## config.mk

```make
export PLATFORM = ihp-sg13g2
export DESIGN_NAME = lsu_axi_rd_responder_flat
export DESIGN_NICKNAME = d
export VERILOG_FILES = /design/src/rtl/lsu_axi_rd_responder_pkg.sv /design/src/rtl/lsu_axi_rd_responder_if.sv /design/src/rtl/lsu_axi_rd_responder_skid_fifo.sv /design/src/rtl/lsu_axi_rd_responder.sv /design/src/flat_wrapper.sv
export SDC_FILE = /design/constraint.sdc
export NUM_CORES = 1
export LEC_CHECK = 0
export ABC_AREA = 1
export BUFFER_PORTS_ARGS = -buffer_cell sg13g2_buf_2
export CORE_ASPECT_RATIO = 2
export CORE_MARGIN = 24
export CORE_UTILIZATION = 53
export CTS_BUF_LIST = sg13g2_buf_8
export CTS_CLUSTER_SIZE = 6
export DETAILED_ROUTE_END_ITERATION = 8
export PLACE_DENSITY = 0.85
export SLEW_MARGIN = 20
export SYNTH_ARGS = -nofsm -noshare
export SYNTH_HDL_FRONTEND = slang
export SYNTH_SLANG_ARGS = --single-unit
```

## constraint.sdc

```tcl
create_clock -name clk -period 4.27 [get_ports clk]
set_input_delay 0.6405 -clock clk [delete_from_list [all_inputs] [get_ports clk]]
set_output_delay 0.6405 -clock clk [all_outputs]
set_load 0.005 [all_outputs]
```

## src/rtl/lsu_axi_rd_responder_pkg.sv

```systemverilog
// lsu_axi_pkg: shared response/burst codes, FSM states and beat record for the LSU read responder.
`default_nettype none

package lsu_axi_pkg;

  localparam logic [1:0] RESP_OKAY   = 2'b00;
  localparam logic [1:0] RESP_SLVERR = 2'b10;
  localparam logic [1:0] RESP_DECERR = 2'b11;
  localparam logic [1:0] BURST_INCR  = 2'b01;
  localparam logic [2:0] SIZE_8B     = 3'd3;

  typedef enum logic [1:0] {
    IDLE  = 2'd0,
    ISSUE = 2'd1,
    DRAIN = 2'd2
  } rd_state_e;

  typedef struct packed {
    logic [7:0]  id;
    logic [63:0] data;
    logic [1:0]  resp;
    logic        last;
  } rd_beat_t;

endpackage

`default_nettype wire

```

## src/rtl/lsu_axi_rd_responder_if.sv

```systemverilog
// lsu_axi_rd_responder_if: AR request and R beat channels between the LSU read initiator and the responder.
`default_nettype none

interface lsu_axi_rd_responder_if;

  logic [7:0]  lsu_axi_arid;
  logic [9:0]  lsu_axi_araddr;
  logic [7:0]  lsu_axi_arlen;
  logic [2:0]  lsu_axi_arsize;
  logic [1:0]  lsu_axi_arburst;
  logic [2:0]  lsu_axi_arstr;
  logic [7:0]  lsu_axi_arnum;
  logic        lsu_axi_arvld;
  logic        axi_lsu_arrdy;
  logic [7:0]  axi_lsu_rid;
  logic [63:0] axi_lsu_rdata;
  logic [1:0]  axi_lsu_rresp;
  logic        axi_lsu_rlast;
  logic        axi_lsu_rvld;
  logic        lsu_axi_rrdy;

  modport master (
    output lsu_axi_arid, lsu_axi_araddr, lsu_axi_arlen, lsu_axi_arsize,
           lsu_axi_arburst, lsu_axi_arstr, lsu_axi_arnum, lsu_axi_arvld, lsu_axi_rrdy,
    input  axi_lsu_arrdy, axi_lsu_rid, axi_lsu_rdata, axi_lsu_rresp, axi_lsu_rlast, axi_lsu_rvld
  );

  modport slave (
    input  lsu_axi_arid, lsu_axi_araddr, lsu_axi_arlen, lsu_axi_arsize,
           lsu_axi_arburst, lsu_axi_arstr, lsu_axi_arnum, lsu_axi_arvld, lsu_axi_rrdy,
    output axi_lsu_arrdy, axi_lsu_rid, axi_lsu_rdata, axi_lsu_rresp, axi_lsu_rlast, axi_lsu_rvld
  );

endinterface

`default_nettype wire

```

## src/rtl/lsu_axi_rd_responder_skid_fifo.sv

```systemverilog
// axi_rd_skid_fifo: 2-entry beat FIFO absorbing the read pipeline while R is backpressured.
`default_nettype none

module axi_rd_skid_fifo
  import lsu_axi_pkg::*;
(
  input  logic     clk,
  input  logic     rst,
  input  logic     push_i,
  input  rd_beat_t push_data_i,
  input  logic     pop_i,
  output rd_beat_t head_o,
  output logic [1:0] count_o
);

  rd_beat_t   mem_q [2];
  logic       wr_ptr_q;
  logic       rd_ptr_q;
  logic [1:0] count_q;

  always_ff @(posedge clk or posedge rst) begin
    if (rst) begin
      mem_q[0] <= '0;
      mem_q[1] <= '0;
      wr_ptr_q <= 1'b0;
      rd_ptr_q <= 1'b0;
      count_q  <= 2'd0;
    end else begin
      if (push_i) begin
        mem_q[wr_ptr_q] <= push_data_i;
        wr_ptr_q        <= ~wr_ptr_q;
      end
      if (pop_i) begin
        rd_ptr_q <= ~rd_ptr_q;
      end
      count_q <= count_q + {1'b0, push_i} - {1'b0, pop_i};
    end
  end

  assign head_o  = mem_q[rd_ptr_q];
  assign count_o = count_q;

endmodule

`default_nettype wire

```

## src/rtl/lsu_axi_rd_responder.sv

```systemverilog
// lsu_axi_rd_responder: walks a strided multi-segment read burst over a sync-read word memory and returns R beats.
`default_nettype none

module lsu_axi_rd_responder
  import lsu_axi_pkg::*;
#(
  parameter int DEPTH  = 1024,
  parameter int DATA_W = 64
) (
  input  logic                  clk,
  input  logic                  rst,
  lsu_axi_rd_responder_if.slave axi,
  output logic                  mem_rd_en,
  output logic [9:0]            mem_rd_addr,
  input  logic [DATA_W-1:0]     mem_rd_data
);

  rd_state_e  state_q, state_d;
  logic [7:0] id_q, id_d;
  logic [7:0] len_q, len_d;
  logic [2:0] str_q, str_d;
  logic [7:0] num_q, num_d;
  logic       err_q, err_d;
  logic [9:0] base_q, base_d;
  logic [7:0] beat_q, beat_d;
  logic [7:0] seg_q, seg_d;
  logic       arrdy_q, arrdy_d;
  logic       pv_q, pv_d;
  logic       pr_q, pr_d;
  logic [1:0] presp_q, presp_d;
  logic       plast_q, plast_d;

  logic [9:0] w_addr;
  logic [9:0] w_stride;
  logic [1:0] w_resp;
  logic       w_oob, w_last, w_credit, w_issue, w_ar_hs;
  logic       w_empty, w_rvld, w_pop, w_push, w_final_hs;
  logic [1:0] w_fifo_cnt;
  rd_beat_t   w_pipe, w_head, w_fifo_head;

  assign w_addr   = base_q + {2'd0, beat_q};
  assign w_stride = ({2'd0, len_q} + 10'd1) << str_q;
  assign w_oob    = 32'(w_addr) >= 32'(DEPTH);
  assign w_resp   = err_q ? RESP_SLVERR : (w_oob ? RESP_DECERR : RESP_OKAY);
  assign w_last   = (beat_q == len_q) && (seg_q == num_q);
  // Storage is FIFO plus the one beat in the memory pipeline; never issue past it.
  assign w_credit = ({1'b0, w_fifo_cnt} + {2'd0, pv_q}) <= 3'd1;
  assign w_issue  = (state_q == ISSUE) && w_credit;
  assign w_ar_hs  = (state_q == IDLE) && axi.lsu_axi_arvld && arrdy_q;

  always_comb begin
    state_d     = state_q;
    id_d        = id_q;
    len_d       = len_q;
    str_d       = str_q;
    num_d       = num_q;
    err_d       = err_q;
    base_d      = base_q;
    beat_d      = beat_q;
    seg_d       = seg_q;
    pv_d        = w_issue;
    pr_d        = w_issue && (w_resp == RESP_OKAY);
    presp_d     = w_resp;
    plast_d     = w_last;
    mem_rd_en   = 1'b0;
    mem_rd_addr = w_addr;
    case (state_q)
      IDLE: begin
        if (w_ar_hs) begin
          state_d = ISSUE;
          id_d    = axi.lsu_axi_arid;
          len_d   = axi.lsu_axi_arlen;
          str_d   = axi.lsu_axi_arstr;
          num_d   = axi.lsu_axi_arnum;
          err_d   = (axi.lsu_axi_arburst != BURST_INCR) || (axi.lsu_axi_arsize != SIZE_8B);
          base_d  = axi.lsu_axi_araddr;
          beat_d  = 8'd0;
          seg_d   = 8'd0;
        end
      end
      ISSUE: begin
        if (w_issue) begin
          mem_rd_en = (w_resp == RESP_OKAY);
          if (beat_q == len_q) begin
            beat_d = 8'd0;
            seg_d  = seg_q + 8'd1;
            base_d = base_q + w_stride;
          end else begin
            beat_d = beat_q + 8'd1;
          end
          if (w_last) begin
            state_d = DRAIN;
          end
        end
      end
      DRAIN: begin
        if (w_final_hs) begin
          state_d = IDLE;
        end
      end
      default: state_d = IDLE;
    endcase
    arrdy_d = (state_d == IDLE);
  end

  always_ff @(posedge clk or posedge rst) begin
    if (rst) begin
      state_q <= IDLE;
      id_q    <= 8'd0;
      len_q   <= 8'd0;
      str_q   <= 3'd0;
      num_q   <= 8'd0;
      err_q   <= 1'b0;
      base_q  <= 10'd0;
      beat_q  <= 8'd0;
      seg_q   <= 8'd0;
      arrdy_q <= 1'b0;
      pv_q    <= 1'b0;
      pr_q    <= 1'b0;
      presp_q <= 2'd0;
      plast_q <= 1'b0;
    end else begin
      state_q <= state_d;
      id_q    <= id_d;
      len_q   <= len_d;
      str_q   <= str_d;
      num_q   <= num_d;
      err_q   <= err_d;
      base_q  <= base_d;
      beat_q  <= beat_d;
      seg_q   <= seg_d;
      arrdy_q <= arrdy_d;
      pv_q    <= pv_d;
      pr_q    <= pr_d;
      presp_q <= presp_d;
      plast_q <= plast_d;
    end
  end

  // Memory data is only valid the cycle after the read, so an empty FIFO is bypassed
  // and a beat that is not accepted immediately is parked in the FIFO.
  assign w_pipe     = '{id: id_q, data: (pr_q ? mem_rd_data : 64'd0), resp: presp_q, last: plast_q};
  assign w_empty    = (w_fifo_cnt == 2'd0);
  assign w_rvld     = !w_empty || pv_q;
  assign w_head     = !w_empty ? w_fifo_head : (pv_q ? w_pipe : '0);
  assign w_pop      = !w_empty && axi.lsu_axi_rrdy;
  assign w_push     = pv_q && !(w_empty && axi.lsu_axi_rrdy);
  assign w_final_hs = w_rvld && axi.lsu_axi_rrdy && w_head.last;

  axi_rd_skid_fifo u_fifo (
    .clk         (clk),
    .rst         (rst),
    .push_i      (w_push),
    .push_data_i (w_pipe),
    .pop_i       (w_pop),
    .head_o      (w_fifo_head),
    .count_o     (w_fifo_cnt)
  );

  assign axi.axi_lsu_arrdy = arrdy_q;
  assign axi.axi_lsu_rvld  = w_rvld;
  assign axi.axi_lsu_rid   = w_head.id;
  assign axi.axi_lsu_rdata = w_head.data;
  assign axi.axi_lsu_rresp = w_head.resp;
  assign axi.axi_lsu_rlast = w_head.last;

endmodule

`default_nettype wire

```

## src/flat_wrapper.sv

```systemverilog
// flat-port wrapper written by rule: the top's interface ports become plain ports
module lsu_axi_rd_responder_flat import lsu_axi_pkg::*;
#(
  parameter int DEPTH  = 1024,
  parameter int DATA_W = 64
)
  (clk, rst, mem_rd_en, mem_rd_addr, mem_rd_data, axi_lsu_axi_arid, axi_lsu_axi_araddr, axi_lsu_axi_arlen, axi_lsu_axi_arsize, axi_lsu_axi_arburst, axi_lsu_axi_arstr, axi_lsu_axi_arnum, axi_lsu_axi_arvld, axi_lsu_axi_rrdy, axi_axi_lsu_arrdy, axi_axi_lsu_rid, axi_axi_lsu_rdata, axi_axi_lsu_rresp, axi_axi_lsu_rlast, axi_axi_lsu_rvld);
  lsu_axi_rd_responder_if axi_i ();
  input  logic clk;
  input  logic rst;
  output logic mem_rd_en;
  output logic [9:0] mem_rd_addr;
  input  logic [DATA_W-1:0] mem_rd_data;
  input wire logic [$bits(axi_i.lsu_axi_arid)-1:0] axi_lsu_axi_arid;
  input wire logic [$bits(axi_i.lsu_axi_araddr)-1:0] axi_lsu_axi_araddr;
  input wire logic [$bits(axi_i.lsu_axi_arlen)-1:0] axi_lsu_axi_arlen;
  input wire logic [$bits(axi_i.lsu_axi_arsize)-1:0] axi_lsu_axi_arsize;
  input wire logic [$bits(axi_i.lsu_axi_arburst)-1:0] axi_lsu_axi_arburst;
  input wire logic [$bits(axi_i.lsu_axi_arstr)-1:0] axi_lsu_axi_arstr;
  input wire logic [$bits(axi_i.lsu_axi_arnum)-1:0] axi_lsu_axi_arnum;
  input wire logic [$bits(axi_i.lsu_axi_arvld)-1:0] axi_lsu_axi_arvld;
  input wire logic [$bits(axi_i.lsu_axi_rrdy)-1:0] axi_lsu_axi_rrdy;
  output wire logic [$bits(axi_i.axi_lsu_arrdy)-1:0] axi_axi_lsu_arrdy;
  output wire logic [$bits(axi_i.axi_lsu_rid)-1:0] axi_axi_lsu_rid;
  output wire logic [$bits(axi_i.axi_lsu_rdata)-1:0] axi_axi_lsu_rdata;
  output wire logic [$bits(axi_i.axi_lsu_rresp)-1:0] axi_axi_lsu_rresp;
  output wire logic [$bits(axi_i.axi_lsu_rlast)-1:0] axi_axi_lsu_rlast;
  output wire logic [$bits(axi_i.axi_lsu_rvld)-1:0] axi_axi_lsu_rvld;
  assign axi_i.lsu_axi_arid = axi_lsu_axi_arid;
  assign axi_i.lsu_axi_araddr = axi_lsu_axi_araddr;
  assign axi_i.lsu_axi_arlen = axi_lsu_axi_arlen;
  assign axi_i.lsu_axi_arsize = axi_lsu_axi_arsize;
  assign axi_i.lsu_axi_arburst = axi_lsu_axi_arburst;
  assign axi_i.lsu_axi_arstr = axi_lsu_axi_arstr;
  assign axi_i.lsu_axi_arnum = axi_lsu_axi_arnum;
  assign axi_i.lsu_axi_arvld = axi_lsu_axi_arvld;
  assign axi_i.lsu_axi_rrdy = axi_lsu_axi_rrdy;
  assign axi_axi_lsu_arrdy = axi_i.axi_lsu_arrdy;
  assign axi_axi_lsu_rid = axi_i.axi_lsu_rid;
  assign axi_axi_lsu_rdata = axi_i.axi_lsu_rdata;
  assign axi_axi_lsu_rresp = axi_i.axi_lsu_rresp;
  assign axi_axi_lsu_rlast = axi_i.axi_lsu_rlast;
  assign axi_axi_lsu_rvld = axi_i.axi_lsu_rvld;
  lsu_axi_rd_responder #(.DEPTH(DEPTH), .DATA_W(DATA_W)) u_core (.clk(clk), .rst(rst), .axi(axi_i), .mem_rd_en(mem_rd_en), .mem_rd_addr(mem_rd_addr), .mem_rd_data(mem_rd_data));
endmodule
```

Yosys cells after proc, flatten, opt, wreduce, memory -nomap -nowiden. Cells that the tools add are included.

Bits in registers: 216. Word-level logic and storage cells: 102.

$add $sub $neg: 8. Magnitude comparators: 4. Equality and inequality tests: 9. Shifts and indexed selects: 1. Mux-type cells: 28. Bitwise gates (word level): 4. Reduce and logical (&&, ||, !) cells: 23.

Operators with widths (number): 75-bit two-way mux (6); 150-bit bitwise mux (1); 75-bit demux with 1-bit select (1); 64-bit two-way mux (1); 8-bit two-way mux (5); 8-bit case mux with 2 select lines (2); 10-bit two-way mux (3); 10-bit case mux with 2 select lines (1); 8-bit by 1-bit adder with 8-bit output (second input constant) (2); 8-bit == test (2); 1-bit logical AND (11); 10-bit adder (1); 10-bit by 8-bit adder with 10-bit output (1); 2-bit two-way mux (5); 10-bit by 3-bit left shift with 10-bit output (1); 8-bit by 1-bit adder with 9-bit output (second input constant) (1); 2-bit zero test (4); 2-bit by 1-bit != test with 1-bit output (second input constant) (3); 2-bit case mux with 3 select lines (1); 2-bit >= comparator (second input constant) (2); 1-bit inverter with 2-bit output (2); 4-bit AND reduction (1); 2-bit by 1-bit adder with 3-bit output (1); 3-bit by 1-bit <= comparator with 1-bit output (second input constant) (1); other kinds (14) (18).

Depth between registers and ports, before layout. Gate-level depths: netlist of the first run.

Depth in word-level cells: 9. Mapped depth: 20. Gate-level depth less buffers: 19.

Hierarchy. From an unflattened synthesis of the first run, not the netlist that was laid out.

Cells, all modules: 1441. Area, all modules: 22344.1 sq um.

Modules (own cells, without submodules): axi_rd_skid_fifo (instances 1, cells an instance 669, area each 13152.6 sq um, seq. area each 7544.3 sq um); lsu_axi_rd_responder (instances 1, cells an instance 772, area each 9191.5 sq um, seq. area each 2988.3 sq um).

Worst setup path after synthesis of the first run. No wires, ideal clock.

Path type: register -> output. Start point: register u_core.beat_q[1]. End point: output port mem_rd_addr[9]. Data arrival time: 1.461 ns. Data required time: 3.629 ns. Setup slack: 2.169 ns. Cell stages (with the launch flop): 17. Path buffers: 1. Cell sequence: dfrbpq_1 -> buf_1 -> xor2_1 -> nand2b_1 -> o21ai_1 -> nand2_1 -> o21ai_1 -> nand2_1 -> o21ai_1 -> nand2_1 -> o21ai_1 -> nand2_1 -> o21ai_1 -> a21oi_1 -> a21oi_1 -> nand2_1 -> xnor2_1.

Cells in the longest elaborated chain, start to end: 1.

RTL lines: start: declaration (line lsu_axi_rd_responder.sv:25) `logic [7:0] beat_q, beat_d;`; start signal: assignment (line lsu_axi_rd_responder.sv:130) `beat_q <= beat_d;`; 10-bit by 8-bit adder with 10-bit output (line lsu_axi_rd_responder.sv:41) `assign w_addr = base_q + {2'd0, beat_q};`; end: declaration (line flat_wrapper.sv:12) `output logic [9:0] mem_rd_addr;`.

No other way between the ends.

Worst setup path in the final report of the first run. Same ends and word-level chain as after synthesis.

==> results.yml, run 1 <==
synth:
  synthXorXnorAreaFrac_pct: 3.23
  synthMuxAreaShare_pct: 0.966
  synth_most_common_cell: "nand2_1"
  synth_comb_area_leader: "simple AND/OR/NAND/NOR gates"
  ys_ff_latch: 213
  synth.area.top_cells: "dfrbpq_1 51%, o21ai_1 11%, nand2_1 9.8%, nand2b_1 7.0%, nand3_1 5.0%"
  ys_warn_count: 1
  syn_nets: 1504
  netlist.area_leader.share_pct: 50.5
  syn_inst: 1394
  synthSimpleGateAreaFrac_pct: 26.1
  avgSynthCellArea_um2: 14.8
  synth-compound-area-share_pct: 13.4
  synth_common_cells: "278 x nand2_1, 248 x o21ai_1, 213 x dfrbpq_1"
  ys_seq_area_share_pct: 50.5
  syn_area_um2: 20700
  synth_top_flop_cell: "dfrbpq_1"
  yosysTopAreaCell: "dfrbpq_1"
  synth_cell_types: 31
sta:
  relSlewSlack_pct: 87.1
  max_freq_mhz: 379
  holdWs_ns: 0.235
  post-route-min-period_ns: 2.64
  setup-tns-final_ns: 0
  fin_skew_ns: 0.00804
  hold_violations: 0
  report.final.slew_viol_count: 0
  fin_crit_sh_pct: 61.7
  setup_violations: 0
  rsz0062_at_grt: "false"
  fanout_violations: 0
  tightest_slew_ns: 0.324
global_route:
  antenna_found_initial: 0
  grt-ovfl-total: 0
  grt_max_degree: 9
  grt_pass1_vias: 10000
  grt_pass1_wl_mm: 68.9
  track_usage_pct: 9.51
die:
  ios: 198
  die_x_um: 188
  core_area_um2: 38400
  taps: 0
  row_count: 73
  die_h_um: 327
  die_area_um2: 61400
  initial_core_util_pct: 53.8
power_and_ir_drop:
  comb_power_share_pct: 38.1
  p_int_uw: 5970
  switching_power_uw: 2820
  p_sw_share_pct: 32.1
  power_uw: 8790
  vdd_drop_max_mv: 8.00
  seq_power_share_pct: 46.0
  cellLeakagePower_uw: 1.05
  power_frac_clock_pct: 15.9
  power_density_nw_per_um2: 367
routing:
  drtAntennaViolNets: 0
  drc_errors: 0
  detail_route.wirelength_mm: 44.4
  vias_per_cell: 6.12
  vias: 10400
  drtPass1Iterations: 5
  drtIter0Drc: 739
  wire_per_inst_um: 26.1
cts:
  cts_tree: "built"
  clk_latency_ns: 0.28
  clk_pin_slew_worst_paths_ns: 0.03
  cts_buffers: 45
  postCtsSetupRepairBufs: 0
  root_buffer: "buf_8"
  cts_sinks: 213
  holdBufCountCts: 0
  ctsLongestPathBuffers: 3
  cts_resized: 0
  htreeDepth: 3
final_layout:
  area_growth_syn_to_layout_pct: 15.9
  drive_gt1_share_pct: 15.8
  final_area_um2: 23900
  final_cells: 1700
  diodes: 0
  fillerInstances: 1999
  final_nets: 1807
hold_path:
  min_from: "u_core.err_q"
  hold_end: "u_core.presp_q[1]"
  min_path_type: "flop to flop"
  hold_path_depth: 0
setup_path:
  startpoint_type: "flop"
  path_class: "flop to output pin"
  ff2ff_setup_slack_ns: 2.05
  worstReg2RegEnd: "u_core.base_q[9]"
  path_max_fanout: 5
  critPathArrivalTime_ns: 2.00
  rr_startpoint: "u_core.len_q[0]"
  r2r_cells: 17
  cp-end-kind: "output pin"
  worst-endpoint-required_ns: 3.63
placed_design:
  place_inst: 1650
  dpl_cell_area_um2: 22800
  globalplace.congestion: 0.574
  port-buffer-count: 196
  dp.final_hpwl_mm: 36.0
outcome:
  status: "finished clean"
run:
  drv_cap: 0
[cell usage in the layout, fill, tap and decap left out, types with 7 or more instances in the layout]
cell / n
mux2_1: 11
inv_1: 66
nor2b_1: 7
nand2_1: 278
nor2_1: 63
nand2_2: 14
nand2b_1: 159
xor2_1: 23
buf_2: 196
nand3_1: 113
dfrbpq_1: 213
o21ai_1: 248
a22oi_1: 7
buf_8: 50
buf_1: 155
a21oi_1: 42
nor3_1: 7
xnor2_1: 23
[routing by layer]
layer | global-route usage (%) | part of all wire [%] | wire length [um] | vias to the layer above
Metal1 | - | - | - | 5356
Metal2 | 25.8 | 55 | 24300 | 4720
Metal3 | 13.2 | 40 | 17700 | 333
Metal4 | 0.561 | 5.3 | 2360 | 0
Metal5 | 0 | 0 | 0 | -
[worst max path at each step]
stage | endpoint | slack (ns) | startpoint
after global routing | mem_rd_addr[9] | 1.38 | u_core.beat_q[1]
final | mem_rd_addr[9] | 1.63 | u_core.beat_q[1]
after global placement | mem_rd_addr[9] | 1.97 | u_core.beat_q[1]
after CTS | mem_rd_addr[9] | 1.62 | u_core.beat_q[1]
after detailed placement | mem_rd_addr[9] | 1.94 | u_core.beat_q[1]
after floorplan | u_core.axi.axi_lsu_arrdy | 1.59 | rst
[stage by stage]
step,utilization [%],worst slack (ns)
2_1_floorplan,-,1.59
3_3_place_gp,59.2,1.97
3_5_place_dp,59.2,1.94
4_1_cts,62.3,1.62
5_1_grt,62.3,1.38
6_report,62.3,1.63
[critical path, cell delays in order (launching register included)]
cell,delay (ns)
dfrbpq_1,0.24
xor2_1,0.16
nand2b_1,0.08
o21ai_1,0.07
nand2_1,0.08
o21ai_1,0.07
nand2_1,0.07
o21ai_1,0.07
nand2_1,0.08
o21ai_1,0.08
nand2_1,0.09
o21ai_1,0.07
a21oi_1,0.12
a21oi_1,0.14
nand2_1,0.09
xnor2_1,0.10
buf_2,0.09
[area by class of cell]
cell class              instances  area [um^2]  area share, %
clock buffers                  50         1180           4.93
flip-flops and latches        213        10400           43.6
repair buffers                351         2900           12.1
inverters                      71          399           1.67
multi-input cells            1014         9010           37.7
tie cells                       1         7.26         0.0303
[sequential cells by signal, indices dropped and copies added (netlist names), 2 cells and up]
signal                 flops
u_core.str_q               3
u_core.base_q             10
u_core.state_q             2
u_core.u_fifo.mem_q      148
u_core.seg_q               8
u_core.id_q                8
u_core.beat_q              8
u_core.num_q               8
u_core.len_q               8
u_core.u_fifo.count_o      2
[cell families after synthesis]
family	count (synthesis)
mux	11
other cells	1
flops	213
buf+inv	166
compound gates	301
xor+xnor	46
simple gates	656
[power by group through the flow]
stage	Sequential, uW	Combinational (uW)	Clock, uW
after global placement	4040	3260	0
after global routing	4090	3740	1480
final	4040	3350	1390
after CTS	4040	3360	1400
after detailed placement	4060	3330	0
after floorplan	3950	2280	0
Power figures use the tool's default switching activity.
==> inputs of run 2 (changes only) <==
Settings changed: ABC_AREA 1 to 0, PLACE_DENSITY 0.85 to 0.84.
Clock period 4.27 ns to 2.3 ns, I/O delays scaled along.
==> results.yml, run 2 <==
outcome:
  status: "finished clean"
final_layout:
  seq_area_um2: 10400
  final_cells: 1790
  fillerInstances: 2068
  utilization_pct: 63.3
  final_nets: 1897
  final_common_cell: "o21ai_1"
  drive_gt1_share_pct: 16.6
  mostFrequentLayoutCells: "260 x o21ai_1, 250 x nand2_1, 233 x buf_1, 212 x buf_2, 205 x dfrbpq_1"
  area_growth_syn_to_layout_pct: 17.3
  multi_input_area_um2: 10200
  final_area_um2: 25700
  largest-register: "u_core.u_fifo.mem_q"
  top_regs: "u_core.u_fifo.mem_q (148), u_core.base_q (10)"
  diodes: 0
  largest_reg_flops: 148
setup_path:
  worst-endpoint-required_ns: 1.96
  crit_top_cell: "o21ai_1"
  critPathMaxStageDelay_ns: 0.21
  path_class: "flop to output pin"
  worstPathCellList: "a22oi_1 -> nor3_2 -> nor3_2 -> o21ai_1 -> buf_2 -> o21ai_1 -> nand3_1 -> a21o_1 -> a21oi_2 -> nor3_1 -> o21ai_1 -> xnor2_1 -> buf_2"
  path_max_fanout: 6
  cpMaxStageDelayCell: "dfrbpq_2"
  rr_startpoint: "u_core.len_q[1]"
  cp-startpoint: "u_core.base_q[1]"
  cp-end-kind: "output pin"
  startpoint_type: "flop"
  critPathArrivalTime_ns: 1.95
sta:
  max_freq_mhz: 435
  report.final.slew_viol_count: 0
  hold_violations: 0
  post-route-min-period_ns: 2.30
  relSlewSlack_pct: 81.8
  tightest_slew_ns: 0.456
  fin_crit_sh_pct: 99.9
  fin_skew_ns: 0.0110
  fanout_violations: 0
  setup-tns-final_ns: 0
  fin_ws_ns: 0.00181
  rsz0062_at_grt: "true"
  setup_violations: 0
synth:
  synth_top_flop_cell: "dfrbpq_1"
  netlist.area_leader.share_pct: 47.5
  avgSynthCellArea_um2: 15.4
  syn_area_um2: 22000
  synth.area.top_cells: "dfrbpq_1 48%, o21ai_1 11%, nand2_1 8.3%, a21oi_1 4.1%, mux2_1 4.0%"
  yosysTopAreaCell: "dfrbpq_1"
  synth_common_cells: "260 x o21ai_1, 250 x nand2_1, 213 x dfrbpq_1"
  syn_nets: 1537
  ys_warn_count: 1
  ys_ff_latch: 213
  syn_inst: 1427
  ys_seq_area_share_pct: 47.5
  synth_cell_types: 40
  synth_most_common_cell: "o21ai_1"
routing:
  drtPass1Iterations: 5
  drc_errors: 0
  metal3_length_mm: 20.1
  wire_per_inst_um: 28.2
  drtAntennaViolNets: 0
  drtIter0Drc: 772
  vias: 11700
  dr.max_layer_used: "Metal5"
  vias_per_cell: 6.55
  metal4_length_mm: 3.29
  wl_metal2_mm: 27.2
  detail_route.wirelength_mm: 50.5
cts:
  htreeDepth: 3
  holdBufCountCts: 0
  clk_latency_ns: 0.29
  root_buffer: "buf_8"
  cts_sinks: 213
  clk_pin_slew_worst_paths_ns: 0.03
  ctsLongestPathBuffers: 3
  cts_tree: "built"
  cts_buffers: 45
global_route:
  grt_pass1_wl_mm: 76.6
  grt_max_degree: 9
  antenna_found_initial: 0
  grt_pass1_vias: 11000
  track_usage_pct: 10.2
  grt-ovfl-total: 0
placed_design:
  globalplace.congestion: 0.559
  port-buffer-count: 196
  place_ws_ns: 0.0770
  place_inst: 1704
  dpl_cell_area_um2: 24200
  dp.final_hpwl_mm: 39.4
hold_path:
  min_path_type: "input pin to flop"
  min_from: "axi_lsu_axi_arstr[2]"
die:
  die_x_um: 192
  row_count: 75
  ios: 198
  initial_core_util_pct: 54.0
  taps: 0
  core_area_um2: 40700
  die_h_um: 336
  die_area_um2: 64500
power_and_ir_drop:
  power_density_nw_per_um2: 649
  cellLeakagePower_uw: 1.09
  vdd_drop_max_mv: 11.1
run:
  drv_cap: 0
==> run 2: routing by layer <==
metal / global-route usage [%] / vias up
Metal5: 0 / -
Metal4: 0.991 / 4
Metal3: 13.7 / 465
Metal2: 27.8 / 5453
Metal1: - / 5802
==> run 2: repair_timing <==
action / 4_1_cts / 5_1_grt
endpoints found under the setup margin: 3 / 10
pin swaps: 5 / 8
setup buffers: 23 / 16
cloned: 0 / 0
gates resized for setup: 4 / 15
==> run 2: worst max-delay path: cells and delay by family (launching register included) <==
kind                   cells  cell delay [ns]
AND/OR/NAND/NOR            4             0.42
flip-flops                 1             0.21
AO/OA/AOI/OAI              6             0.75
buffers and inverters      2             0.18
XOR/XNOR                   1             0.11
==> run 2: stage by stage <==
stage	hold WS, ns	total power, uW
floorplan	0.203	11600
global placement	0.259	13500
detailed placement	0.260	13700
CTS	0.212	16500
global route	0.201	17600
finish	0.239	16700
==> run 2: layout make-up <==
type	count	area share (%)
repair buffers	453	14.7
multi-input cells	1050	39.6
flip-flops and latches	213	40.6
inverters	23	0.514
clock buffers	50	4.58
tie cells	1	0.0282
==> run 2: final timing paths <==
path / to / slack (ns) / cells after the start
setup / recovery: mem_rd_addr[8] / 0.002 / 13
hold / removal: u_core.str_q[2] / 0.24 / 3
setup reg to reg: u_core.base_q[8] / 0.03 / 13
hold reg to reg: u_core.presp_q[1] / 0.27 / 0
max in group asynchronous: u_core.u_fifo.mem_q[124] / 1.25 / 5
min in group asynchronous: u_core.u_fifo.mem_q[62] / 0.43 / 3
==> run 2: cell families after synthesis <==
| family | share of synthesized area [%] |
|---|---|
| flip-flops | 47.5 |
| AND/OR/NAND/NOR | 21.5 |
| AO/OA/AOI/OAI | 16.9 |
| buffers and inverters | 6.23 |
| multiplexers | 4.40 |
| XOR/XNOR | 3.44 |
| other | 0.0331 |
==> run 2: report_power, final <==
part	internal, uW	total (uW)	switching [uW]
clock network	1590	2630	1030
logic	2820	6730	3910
registers	6700	7350	653
total	11100	16700	5590
==> inputs of run 3 (changes only) <==
Settings changed: GPL_TIMING_DRIVEN set to 0.
==> results.yml, run 3 (synthesis results as in run 2) <==
global_route:
  antenna_found_initial: 0
  grt_pass1_vias: 11900
  grt_max_degree: 11
  track_usage_pct: 12.3
  grt_pass1_wl_mm: 89.4
  grt-ovfl-total: 0
final_layout:
  final_area_um2: 26600
  drive_gt1_share_pct: 17.8
  mostFrequentLayoutCells: "277 x buf_1, 260 x o21ai_1, 246 x nand2_1, 217 x buf_2, 207 x dfrbpq_1"
  utilization_pct: 65.4
  area_growth_syn_to_layout_pct: 21.1
  largest-register: "u_core.u_fifo.mem_q"
  final_nets: 1961
  final_cells: 1854
  diodes: 0
  fillerInstances: 1982
  top_regs: "u_core.u_fifo.mem_q (148), u_core.base_q (10)"
  final_common_cell: "buf_1"
  largest_reg_flops: 148
sta:
  max_freq_mhz: 430
  fin_skew_ns: 0.00655
  fin_crit_sh_pct: 101
  fanout_violations: 0
  rsz0062_at_grt: "true"
  setup_violations: 2
  relSlewSlack_pct: 86.5
  post-route-min-period_ns: 2.33
  fin_ws_ns: -0.0253
  tightest_slew_ns: 0.339
  hold_violations: 0
  report.final.slew_viol_count: 0
cts:
  clk_pin_slew_worst_paths_ns: 0.03
  holdBufCountCts: 0
  clk_latency_ns: 0.28
  root_buffer: "buf_8"
  htreeDepth: 3
  cts_buffers: 45
  ctsLongestPathBuffers: 3
  cts_tree: "built"
  cts_sinks: 213
power_and_ir_drop:
  power_uw: 17800
  vdd_drop_max_mv: 9.08
  cellLeakagePower_uw: 1.06
  power_density_nw_per_um2: 671
placed_design:
  dpl_cell_area_um2: 24800
  port-buffer-count: 195
  place_ws_ns: -0.288
  place_inst: 1764
  dp.final_hpwl_mm: 48.0
  globalplace.congestion: 0.565
setup_path:
  critPathArrivalTime_ns: 1.98
  cp-end-kind: "output pin"
  path_max_fanout: 5
  path_class: "flop to output pin"
  startpoint_type: "flop"
  worst-endpoint-required_ns: 1.96
routing:
  wire_per_inst_um: 32.9
  detail_route.wirelength_mm: 60.9
  drc_errors: 0
  vias_per_cell: 6.94
  drtPass1Iterations: 5
  drtAntennaViolNets: 0
  drtIter0Drc: 1256
  vias: 12900
die:
  ios: 198
  die_x_um: 192
  row_count: 75
  core_area_um2: 40700
  die_area_um2: 64500
  taps: 0
  initial_core_util_pct: 54.0
  die_h_um: 336
outcome:
  status: "finished, violations left"
  violations: "negative setup slack"
hold_path:
  min_path_type: "input pin to flop"
run:
  drv_cap: 0
[run 3: cell types whose count changed in the layout (fill, tap and decap cells not counted), sizes merged]
cell  change
buf      +64
[run 3: worst paths after layout]
check	from	end	slack, ns	cells past startpoint
setup / recovery	u_core.base_q[0]	mem_rd_addr[8]	-0.03	14
hold / removal	axi_lsu_axi_arstr[0]	u_core.str_q[0]	0.23	3
setup reg to reg	u_core.str_q[0]	u_core.base_q[8]	-0.01	19
hold reg to reg	u_core.err_q	u_core.presp_q[1]	0.25	0
max in group asynchronous	rst	u_core.u_fifo.mem_q[0]	1.00	6
min in group asynchronous	rst	u_core.u_fifo.mem_q[99]	0.59	4
[run 3: area by class of cell]
type / instances / area [um^2] / area share [%]
Timing Repair Buffer: 382 / 3310 / 12.4
Multi-Input combinational cell: 1050 / 10300 / 38.6
Clock buffer: 50 / 1180 / 4.43
Buffer: 135 / 1260 / 4.74
Inverter: 23 / 134 / 0.505
Tie cell: 1 / 7.26 / 0.0273
Sequential cell: 213 / 10400 / 39.3
[run 3: timing repair]
item,in CTS,in global routing
setup buffers,32,16
gates resized for setup,37,35
gates cloned,0,0
pin swaps,21,32
endpoints found under the setup margin,68,58
[run 3: worst max-delay path: stages (launching register included)]
cell	delay, ns
dfrbpq_1	0.18
buf_8	0.08
a22oi_1	0.15
nor3_2	0.09
o21ai_1	0.12
o21ai_1	0.08
o21ai_1	0.10
buf_2	0.12
nand3_1	0.10
a21o_1	0.17
a21oi_2	0.13
nor3_2	0.07
o21ai_1	0.11
xnor2_1	0.11
buf_2	0.10
[run 3: report_power, final]
part / switching, uW / total, uW / internal, uW
clock network: 1060 / 2660 / 1600
logic: 4780 / 8050 / 3270
registers: 439 / 7130 / 6690
[run 3: layer usage]
metal | GRT usage (%) | wire (um) | up-vias
Metal2 | 33.6 | 30300 | 6022
Metal4 | 2.64 | 7960 | 14
Metal3 | 15.3 | 22600 | 909
Metal1 | - | - | 5919
Metal5 | 0 | 70 | -
[run 3: per-stage QoR]
step                      TNS, ns  hold slack (ns)
after floorplan                 0            0.203
after global placement          0            0.245
after detailed placement    -1.22            0.247
after CTS                 -0.0257            0.202
after global routing       -0.923            0.184
final                     -0.0385            0.226
